### config.mk
export PLATFORM = ihp-sg13g2
export DESIGN_NAME = counter_sequencer
export DESIGN_NICKNAME = d
export VERILOG_FILES = /design/src/rtl/counter_sequencer.sv
export SDC_FILE = /design/constraint.sdc
export NUM_CORES = 1
export LEC_CHECK = 0
export ABC_CLOCK_PERIOD_IN_PS = 3800
export BUFFER_PORTS_ARGS = -buffer_cell sg13g2_buf_2
export CAP_MARGIN = 20
export CELL_PAD_IN_SITES_DETAIL_PLACEMENT = 0
export CELL_PAD_IN_SITES_GLOBAL_PLACEMENT = 1
export CORE_MARGIN = 18
export CORE_UTILIZATION = 51
export CTS_CLUSTER_DIAMETER = 200
export DETAILED_ROUTE_END_ITERATION = 7
export GPL_ROUTABILITY_DRIVEN = 0
export PLACE_DENSITY_LB_ADDON = 0.3
export REMOVE_ABC_BUFFERS = 1
export SLEW_MARGIN = 20
export SYNTH_ARGS = -nofsm -noshare
export SYNTH_HDL_FRONTEND = slang
export SYNTH_SLANG_ARGS = --single-unit
### constraint.sdc
create_clock -name clock_pos -period 3.8 [get_ports clock_pos]
set_input_delay 0.38 -clock clock_pos [delete_from_list [all_inputs] [get_ports clock_pos]]
set_output_delay 0.38 -clock clock_pos [all_outputs]
set_load 0.02 [all_outputs]
### src/rtl/counter_sequencer.sv
// Run/pause/step sequencer for the 4-bit count-and-display path: owns the
// count register and tick prescaler, driven by edges of debounced key levels.
module counter_sequencer #(
  parameter int unsigned SIZE     = 4,
  parameter int unsigned PRESCALE = 50000000
) (
  input  logic            clock_pos,
  input  logic            reset_neg,
  input  logic            signal_start,
  input  logic            signal_stop,
  input  logic            signal_load,
  input  logic [SIZE-1:0] vector_load,
  input  logic            bit_up,
  input  logic            bit_wrap,
  output logic [SIZE-1:0] vector_out,
  output logic            signal_tick,
  output logic            signal_terminal,
  output logic [1:0]      vector_state
);

  localparam int unsigned     PW         = (PRESCALE > 1) ? $clog2(PRESCALE) : 1;
  localparam logic [PW-1:0]   PRESC_LAST = PW'(PRESCALE - 1);
  localparam logic [SIZE-1:0] MAX_COUNT  = '1;

  typedef enum logic [1:0] {
    IDLE  = 2'd0,
    RUN   = 2'd1,
    PAUSE = 2'd2,
    DONE  = 2'd3
  } state_t;

  state_t          state_q, state_d;
  logic [SIZE-1:0] count_q, count_d;
  logic [PW-1:0]   presc_q, presc_d;
  logic            tick_q, tick_d;
  logic            term_q, term_d;
  logic            start_q, stop_q, load_q;

  logic start_e, stop_e, load_e;
  logic tick_due, at_term;

  assign start_e  = signal_start & ~start_q;
  assign stop_e   = signal_stop  & ~stop_q;
  assign load_e   = signal_load  & ~load_q;
  assign tick_due = (presc_q == PRESC_LAST);
  assign at_term  = bit_up ? (count_q == MAX_COUNT) : (count_q == '0);

  // Edge registers reset high so a key already held at release is not an edge.
  always_ff @(posedge clock_pos or negedge reset_neg) begin
    if (!reset_neg) begin
      state_q <= IDLE;
      count_q <= '0;
      presc_q <= '0;
      tick_q  <= 1'b0;
      term_q  <= 1'b0;
      start_q <= 1'b1;
      stop_q  <= 1'b1;
      load_q  <= 1'b1;
    end else begin
      state_q <= state_d;
      count_q <= count_d;
      presc_q <= presc_d;
      tick_q  <= tick_d;
      term_q  <= term_d;
      start_q <= signal_start;
      stop_q  <= signal_stop;
      load_q  <= signal_load;
    end
  end

  always_comb begin
    state_d = state_q;
    unique case (state_q)
      IDLE: begin
        if (!stop_e && start_e) state_d = RUN;
      end
      RUN: begin
        if (stop_e)                                   state_d = PAUSE;
        else if (tick_due && at_term && !bit_wrap)    state_d = DONE;
      end
      PAUSE: begin
        if (stop_e)       state_d = IDLE;
        else if (start_e) state_d = RUN;
      end
      DONE: begin
        if (stop_e)       state_d = IDLE;
        else if (start_e) state_d = RUN;
        else if (load_e)  state_d = PAUSE;
      end
      default: state_d = IDLE;
    endcase
  end

  // Stop wins over start, start over load; a stop in RUN holds the prescaler
  // and swallows any tick due on that edge.
  always_comb begin
    count_d = count_q;
    presc_d = presc_q;
    tick_d  = 1'b0;
    term_d  = 1'b0;
    unique case (state_q)
      IDLE: begin
        if (!stop_e) begin
          if (start_e)     presc_d = '0;
          else if (load_e) count_d = vector_load;
        end
      end
      RUN: begin
        if (!stop_e) begin
          if (tick_due) begin
            presc_d = '0;
            tick_d  = 1'b1;
            if (at_term) begin
              term_d = 1'b1;
              if (bit_wrap) count_d = bit_up ? '0 : MAX_COUNT;
            end else begin
              count_d = bit_up ? count_q + 1'b1 : count_q - 1'b1;
            end
          end else begin
            presc_d = presc_q + 1'b1;
          end
        end
      end
      PAUSE: begin
        if (stop_e)                 count_d = '0;
        else if (!start_e && load_e) count_d = vector_load;
      end
      DONE: begin
        if (stop_e) begin
          count_d = '0;
        end else if (start_e) begin
          count_d = bit_up ? '0 : MAX_COUNT;
          presc_d = '0;
        end else if (load_e) begin
          count_d = vector_load;
        end
      end
      default: ;
    endcase
  end

  always_comb begin
    vector_out      = count_q;
    vector_state    = state_q;
    signal_tick     = tick_q;
    signal_terminal = term_q;
  end

endmodule

==> results of run 1 <==
-- power groups by stage --
stage	Combinational [mW]	Clock [mW]	Sequential [mW]
CTS	0.182	0.185	0.603
global placement	0.180	0	0.608
global route	0.203	0.200	0.607
detailed placement	0.181	0	0.609
floorplan	0.101	0	0.622
finish	0.180	0.181	0.603
-- cell families (layout without fill, tap and decap cells) --
kind of cell           after synthesis  count (layout)  synth area share [%]
AO/OA/AOI/OAI                       78              78                  20.7
buffers and inverters               21              59                  3.74
flip-flops                          37              37                  47.3
AND/OR/NAND/NOR                    112             112                  26.6
multiplexers                         1               1                 0.474
XOR/XNOR                             3               3                  1.14
-- how the worst min path moves through the flow --
stage | from | to | slack, ns | cells after the start
after global routing | signal_load | load_q | 0.25 | 2
after CTS | signal_start | start_q | 0.26 | 2
after detailed placement | presc_q[24] | presc_q[24] | 0.31 | 1
after global placement | presc_q[6] | presc_q[6] | 0.31 | 1
final | signal_start | start_q | 0.27 | 2
after floorplan | presc_q[6] | presc_q[6] | 0.28 | 1
-- metrics by stage --
step | cells | util, % | hold WS (ns) | setup slack (ns) | area (µm²)
2_1_floorplan | 245 | - | 0.283 | 2.19 | 3760
3_3_place_gp | 278 | 56.2 | 0.309 | 2.20 | 4040
3_5_place_dp | 278 | 56.2 | 0.312 | 2.13 | 4040
4_1_cts | 290 | 58.2 | 0.263 | 2.13 | 4180
5_1_grt | 290 | 58.2 | 0.251 | 1.95 | 4180
6_report | 290 | 58.2 | 0.273 | 2.12 | 4180
-- cells in the final DEF (no fill, tap or decap), drive strengths merged, types with 8 or more instances in the layout --
master   n
dfrbpq  37
and2     9
nand3    8
and4     8
nor3    11
o21ai   39
nor2    27
a21oi   17
buf     42
a21o    14
inv     17
nand4   10
nand2   24
-- final cells by class --
cell class                 count  share of cell area (%)
clock inverter                 3                   0.390
timing repair buffer          33                    6.51
clock buffer                   9                    3.12
sequential                    37                    43.3
multi-input combinational    194                    44.8
inverter                      14                    1.82
-- worst reg2reg max path, stage delays in order (launching register included) --
cell,delay (ns)
dfrbpq_1,0.24
and4_1,0.23
and4_1,0.19
nand3_1,0.17
a221oi_1,0.39
nor2b_2,0.23
a221oi_1,0.09
-- Yosys cell counts, drive strengths merged --
| master | instances |
|---|---|
| nor2b | 2 |
| a21oi | 17 |
| nor4 | 4 |
| o21ai | 39 |
| or2 | 2 |
| a22oi | 2 |
| and2 | 9 |
| a21o | 14 |
| xnor2 | 2 |
| xor2 | 1 |
| mux2 | 1 |
| buf | 7 |
| a221oi | 6 |
| nand3 | 8 |
| and4 | 8 |
| dfrbpq | 37 |
| nand2b | 4 |
| inv | 14 |
| nor3 | 11 |
| nor2 | 27 |
| nand2 | 24 |
| and3 | 3 |
| nand4 | 10 |
-- sequential cells by signal, summed over array words and instances, names as in the netlist --
name / flops
signal_tick: 1
vector_out: 4
presc_q: 26
start_q: 1
signal_terminal: 1
load_q: 1
vector_state: 2
stop_q: 1
-- routing by layer --
| metal | share of wire [%] | vias up |
|---|---|---|
| Metal1 | - | 1014 |
| Metal2 | 54 | 872 |
| Metal3 | 44 | 34 |
| Metal4 | 2.5 | 0 |
| Metal5 | 0 | - |
==> flow_summary.ini, run 1 <==
[place]
hpwl_um = 5130
io_buffers = 18

[cts]
worstSkewPairLatency_ns = 0.23
cts.repair.resized = 0
root_buffer = buf_4
cts_made_buffers = 9
clockBufferDepth = 2
clock-sinks = 37
hold_buffers = 0
clk_pin_slew_ns = 0.04
htreeDepth = 3
tritoncts = built
cts_setup_buffers = 0

[finish]
num_antenna_cells = 0
finish.net_count = 300
multi_input_area_um2 = 1870
fillerInstances = 391
drive_gt1_share_pct = 10.7
seq_area_um2 = 1810
area_growth_syn_to_layout_pct = 9.19

[routing]
dr.first_iter.drc_count = 138
metal4WireLength_um = 175
num_vias = 1920
first_pass_iters = 4
ant_nets = 0
wl_per_cell_um = 23.7
avgViaCountPerCell = 6.62
wl_metal2_um = 3700
totalWireLength_um = 6870
drc = 0
wl_metal3_um = 3000

[pwr]
p_seq_share_pct = 62.6
power_density_nw_per_um2 = 231
p_int_mw = 0.736
switchingPower_mw = 0.228
power.total_mw = 0.965
swShare_pct = 23.6
pwr-share-clk_pct = 18.7
comb_power_share_pct = 18.7
leakage_nw = 206
ir_worst_vdd_mv = 3.73

[global_routing]
grt_max_degree = 9
track_usage_pct = 6.76
overflow = 0
grt_use_metal3_pct = 10.5
use_metal4_pct = 0
gr-usage-metal2_pct = 17.4
antenna_found_initial = 0
grt_pass1_wl_um = 11700
grt_pass1_vias = 1953
busiest_layer = Metal2

[status]
status = complete, no violations

[worst_setup_path]
arrival_ns = 1.77
required_ns = 3.90
critPathLaunchType = flip-flop
crit_chain = and4_1, and4_1, nand3_1, a221oi_1, nor2b_2, a221oi_1
crit_end = vector_out[0]
r2r-end = vector_out[0]
reg2reg_from = presc_q[19]
r2r_slack_ns = 2.12
cp_slowest_cell = a221oi_1
crit_buf_inv = 0
critical_path.max_fanout = 7
path_class = reg -> reg
critPathLaunch = presc_q[19]
cp_top_family = simple AND/OR/NAND/NOR gates
ff2ff_path_depth = 6
max_stage_delay_ns = 0.39
end_kind = flip-flop
cp.depth = 6

[timing]
setup_violations = 0
maxSlewViolCount = 0
drv_fanout = 0
fin_worst_skew_ns = 0.00499
rsz0062_at_grt = false
relSlewSlack_pct = 82.8
finalHoldViolCount = 0
fin_crit_ns = 1.68
worstMarginPinSlew_ns = 0.430
fin_tns_setup_ns = 0
max_freq_mhz = 596
fin_crit_sh_pct = 44.1

[floorplan]
die_width_um = 123
start_util_pct = 53.3
core-area_um2 = 7190
tap_cells = 0
rows = 22
ios = 19
die_y_um = 123
fp.dieArea_um2 = 15000

[min_path]
hold_path.class = in -> reg

[synth]
synth_area_um2 = 3830
ys_seq_elements = 37
synth_top_area_share_pct = 47.3
syn_inst = 252
yosysSeqAreaShare_pct = 47.3
yosys_warnings = 1
syn_avg_cell_area_um2 = 15.2
synth_top_cell_by_area = dfrbpq_1
yosys.cell_types.count = 26
synth.area.top_cells = dfrbpq_1 (47%), o21ai_1 (9.2%), a21o_1 (4.6%)

[flow_run]
cap_violations = 0
No activity file was read; power rests on OpenSTA's default activity.
==> run 2, diff against run 1 <==
--- a/config.mk
+++ b/config.mk
@@ -5,13 +5,13 @@
 export SDC_FILE = /design/constraint.sdc
 export NUM_CORES = 1
 export LEC_CHECK = 0
-export ABC_CLOCK_PERIOD_IN_PS = 3800
+export ABC_CLOCK_PERIOD_IN_PS = 1560
 export BUFFER_PORTS_ARGS = -buffer_cell sg13g2_buf_2
 export CAP_MARGIN = 20
 export CELL_PAD_IN_SITES_DETAIL_PLACEMENT = 0
 export CELL_PAD_IN_SITES_GLOBAL_PLACEMENT = 1
 export CORE_MARGIN = 18
-export CORE_UTILIZATION = 51
+export CORE_UTILIZATION = 47
 export CTS_CLUSTER_DIAMETER = 200
 export DETAILED_ROUTE_END_ITERATION = 7
 export GPL_ROUTABILITY_DRIVEN = 0
==> constraint.sdc (replaced) <==
create_clock -name clock_pos -period 1.56 [get_ports clock_pos]
set_input_delay 0.156 -clock clock_pos [delete_from_list [all_inputs] [get_ports clock_pos]]
set_output_delay 0.156 -clock clock_pos [all_outputs]
set_load 0.02 [all_outputs]
==> flow_summary.ini, run 2 (synthesis gave the netlist of run 1 again) <==
[status]
status = complete, no violations

[floorplan]
tap_cells = 0
rows = 23
ios = 19
start_util_pct = 49.1
core-area_um2 = 7800
die_y_um = 126
fp.dieArea_um2 = 15900
die_width_um = 126

[worst_setup_path]
end_kind = flip-flop
max_stage_delay_ns = 0.31
critical_path.max_fanout = 6
crit_chain = and4_1, nand4_1, nor2_2, nand4_1, a21o_1, a21o_1
cp_slowest_cell = nand4_1
arrival_ns = 1.56
path_class = reg -> reg
critPathLaunchType = flip-flop
required_ns = 1.67

[routing]
wl_per_cell_um = 22.5
drc = 0
metal4WireLength_um = 120
totalWireLength_um = 6820
avgViaCountPerCell = 6.32
wl_metal2_um = 3580
num_vias = 1916
ant_nets = 0
wl_metal3_um = 3080
dr.first_iter.drc_count = 63
first_pass_iters = 4

[cts]
cts_made_buffers = 9
worstSkewPairLatency_ns = 0.23
clockBufferDepth = 2
clk_pin_slew_ns = 0.04
clock-sinks = 37
root_buffer = buf_4
hold_buffers = 0
tritoncts = built
htreeDepth = 3

[finish]
largest_register_ffs = 26
finish.net_count = 313
stdcell_area_um2 = 4300
stdcell_count = 303
largest_register = presc_q
num_antenna_cells = 0
final_common_cell = o21ai_1
area_growth_syn_to_layout_pct = 12.3
drive_gt1_share_pct = 11.6
most-common-layout-cells = o21ai_1 (39), dfrbpq_1 (37), buf_1 (27)

[global_routing]
antenna_found_initial = 0
track_usage_pct = 6.35
grt_max_degree = 9
overflow = 0
grt_pass1_wl_um = 11200
grt_pass1_vias = 1986

[timing]
maxSlewViolCount = 0
hold_slack_ns = 0.0473
drv_fanout = 0
setup_violations = 0
worstMarginPinSlew_ns = 0.377
fin_worst_skew_ns = 0.00580
fin_tns_setup_ns = 0
fin_crit_sh_pct = 93.0
rsz0062_at_grt = false
max_freq_mhz = 690
relSlewSlack_pct = 84.9
fin_crit_ns = 1.45
finalHoldViolCount = 0

[place]
hpwl_um = 5060
dpl-instance-area_um2 = 4130
post-place-cells = 291
io_buffers = 18

[pwr]
power.total_mw = 2.36
power_density_nw_per_um2 = 549
ir_worst_vdd_mv = 6.83
leakage_nw = 238

[min_path]
hold_path.class = in -> reg

[flow_run]
cap_violations = 0
run 2: worst max-delay path, delay by kind of cell, from the launching register on:
family          cells  cell delay, ns
simple gates        4            0.84
flops               1            0.24
compound gates      2            0.26
run 2: final timing paths:
path | startpoint | endpoint | slack [ns] | cells past startpoint
min | signal_stop | stop_q | 0.05 | 2
max reg2reg | presc_q[10] | presc_q[22] | 0.11 | 6
max | presc_q[10] | presc_q[22] | 0.11 | 6
min reg2reg | presc_q[6] | presc_q[6] | 0.32 | 1
max in group asynchronous | reset_neg | presc_q[14] | 1.01 | 3
min in group asynchronous | reset_neg | load_q | 0.10 | 1
run 2: repair_timing:
action / CTS / global route
setup endpoints to repair: 0 / 3
setup buffers: 0 / 0
resized for setup: 0 / 3
run 2: routing by layer:
layer	global-route usage, %	share of wire (%)
Metal2	15.7	53
Metal3	10.3	45
Metal4	0	1.8
Metal5	0	0.53
run 2: metrics by stage:
stage                     utilization, %  setup WS, ns
after CTS                           54.8        0.0536
after floorplan                        -        0.0771
after global placement              52.9        0.0536
after global routing                55.1       0.00659
after detailed placement            52.9        0.0758
final                               55.1         0.110
run 2: cell type report:
cell class | instances | area [µm²]
inverter | 14 | 76.2
fill | 432 | 3500
clock inverter | 3 | 16.3
sequential | 37 | 1810
clock buffer | 9 | 131
timing repair buffer | 46 | 368
multi-input combinational | 194 | 1900
run 2: power by group:
group	internal, mW	switching, mW
registers	1.40	0.0705
logic	0.187	0.261
clock network	0.217	0.224
==> run 3, diff against run 2 <==
--- a/config.mk
+++ b/config.mk
@@ -8,10 +8,8 @@
 export ABC_CLOCK_PERIOD_IN_PS = 1560
 export BUFFER_PORTS_ARGS = -buffer_cell sg13g2_buf_2
 export CAP_MARGIN = 20
-export CELL_PAD_IN_SITES_DETAIL_PLACEMENT = 0
-export CELL_PAD_IN_SITES_GLOBAL_PLACEMENT = 1
 export CORE_MARGIN = 18
-export CORE_UTILIZATION = 47
+export CORE_UTILIZATION = 59
 export CTS_CLUSTER_DIAMETER = 200
 export DETAILED_ROUTE_END_ITERATION = 7
 export GPL_ROUTABILITY_DRIVEN = 0
==> flow_summary.ini, run 3 (synthesis gave the netlist of run 1 again) <==
[status]
status = complete, no violations

[worst_setup_path]
required_ns = 1.66
arrival_ns = 1.54
r2r_slack_ns = 0.12
ff2ff_path_depth = 8
path_class = reg -> reg
cp_slowest_cell = nor4_1
critPathLaunchType = flip-flop
end_kind = flip-flop
r2r-end = presc_q[20]
critical_path.max_fanout = 8
max_stage_delay_ns = 0.24
crit_chain = nor4_1, and4_1, and3_1, nor2_1, buf_1, buf_1, a21oi_1, o21ai_1
cp_common_cell = buf_1
reg2reg_from = presc_q[8]

[finish]
largest_register = presc_q
final_common_cell = o21ai_1
most-common-layout-cells = o21ai_1 (39), dfrbpq_1 (37), buf_1 (25)
area_growth_syn_to_layout_pct = 11.3
largest_register_ffs = 26
final_util_pct = 67.0
finish.net_count = 311
stdcell_area_um2 = 4260
stdcell_count = 301
num_antenna_cells = 0
drive_gt1_share_pct = 10.6

[timing]
max_freq_mhz = 693
worstMarginPinSlew_ns = 0.340
fin_crit_sh_pct = 92.5
setup_violations = 0
hold_slack_ns = 0.0572
fin_worst_skew_ns = 0.0106
relSlewSlack_pct = 86.4
drv_fanout = 0
fin_tns_setup_ns = 0
maxSlewViolCount = 0
finalHoldViolCount = 0
rsz0062_at_grt = true
fin_crit_ns = 1.44

[routing]
dr.first_iter.drc_count = 112
totalWireLength_um = 6600
num_vias = 1963
drc = 0
avgViaCountPerCell = 6.52
ant_nets = 0
wl_per_cell_um = 21.9
first_pass_iters = 4

[cts]
tritoncts = built
root_buffer = buf_4
clk_pin_slew_ns = 0.04
worstSkewPairLatency_ns = 0.22
cts_setup_buffers = 0
clock-sinks = 37
htreeDepth = 3
hold_buffers = 0
clockBufferDepth = 2
cts_made_buffers = 9

[min_path]
worstHoldStart = signal_start
hold_path_depth = 2
holdPathEnd = start_q
hold_path.class = in -> reg

[floorplan]
ios = 19
rows = 21
die_y_um = 117
fp.dieArea_um2 = 13600
tap_cells = 0
core-area_um2 = 6360
start_util_pct = 60.2
die_width_um = 117

[place]
io_buffers = 18
post-place-cells = 289
hpwl_um = 5110
dpl-instance-area_um2 = 4120

[global_routing]
grt_max_degree = 9
grt_pass1_vias = 1871
overflow = 0
track_usage_pct = 7.07
grt_pass1_wl_um = 11000
antenna_found_initial = 0

[pwr]
power_density_nw_per_um2 = 552
ir_worst_vdd_mv = 6.07
leakage_nw = 150

[flow_run]
cap_violations = 0
## run 3: how the worst max path moves through the flow
stage / start / to / slack (ns) / cells after the start
after floorplan: vector_state[0] / presc_q[3] / 0.08 / 5
after global placement: presc_q[13] / vector_out[2] / 0.17 / 7
after detailed placement: presc_q[8] / vector_out[0] / 0.13 / 7
after CTS: presc_q[8] / vector_out[0] / 0.13 / 7
after global routing: presc_q[8] / presc_q[25] / -0.007 / 6
final: presc_q[8] / presc_q[20] / 0.12 / 8
## run 3: metal layers
layer / GRT usage (%) / wire [µm] / up-vias
Metal1: - / - / 1033
Metal3: 10.4 / 2730 / 50
Metal5: 0 / 2 / -
Metal2: 19.0 / 3650 / 878
Metal4: 0 / 218 / 2
## run 3: timing repair
item | 4_1_cts | 5_1_grt
hold endpoints to repair | 0 | 0
resized for setup | 0 | 0
endpoints found under the setup margin | 0 | 1
## run 3: report_power, final
part           switching, mW  internal [mW]  total [mW]
registers             0.0804           1.40        1.48
clock network          0.218          0.217       0.436
logic                  0.252          0.185       0.437
## run 3: critical path, delay by kind of cell, from the launching register on
kind                   cells  cell delay (ns)
AOI/OAI and AO/OA          2             0.15
buffers and inverters      2             0.26
DFF                        1             0.23
and+or+nand+nor            4             0.68
## run 3: through the flow
| step | setup WS (ns) | power, mW |
|---|---|---|
| floorplan | 0.0771 | 1.76 |
| global placement | 0.171 | 1.92 |
| detailed placement | 0.129 | 1.93 |
| CTS | 0.128 | 2.36 |
| global route | -0.00749 | 2.46 |
| finish | 0.116 | 2.35 |
## run 3: final cells by class
| type | instances | area [µm²] |
|---|---|---|
| timing repair buffer | 44 | 354 |
| clock inverter | 3 | 16.3 |
| fill | 315 | 2100 |
| multi-input combinational | 194 | 1870 |
| clock buffer | 9 | 131 |
| inverter | 14 | 76.2 |
| sequential | 37 | 1810 |
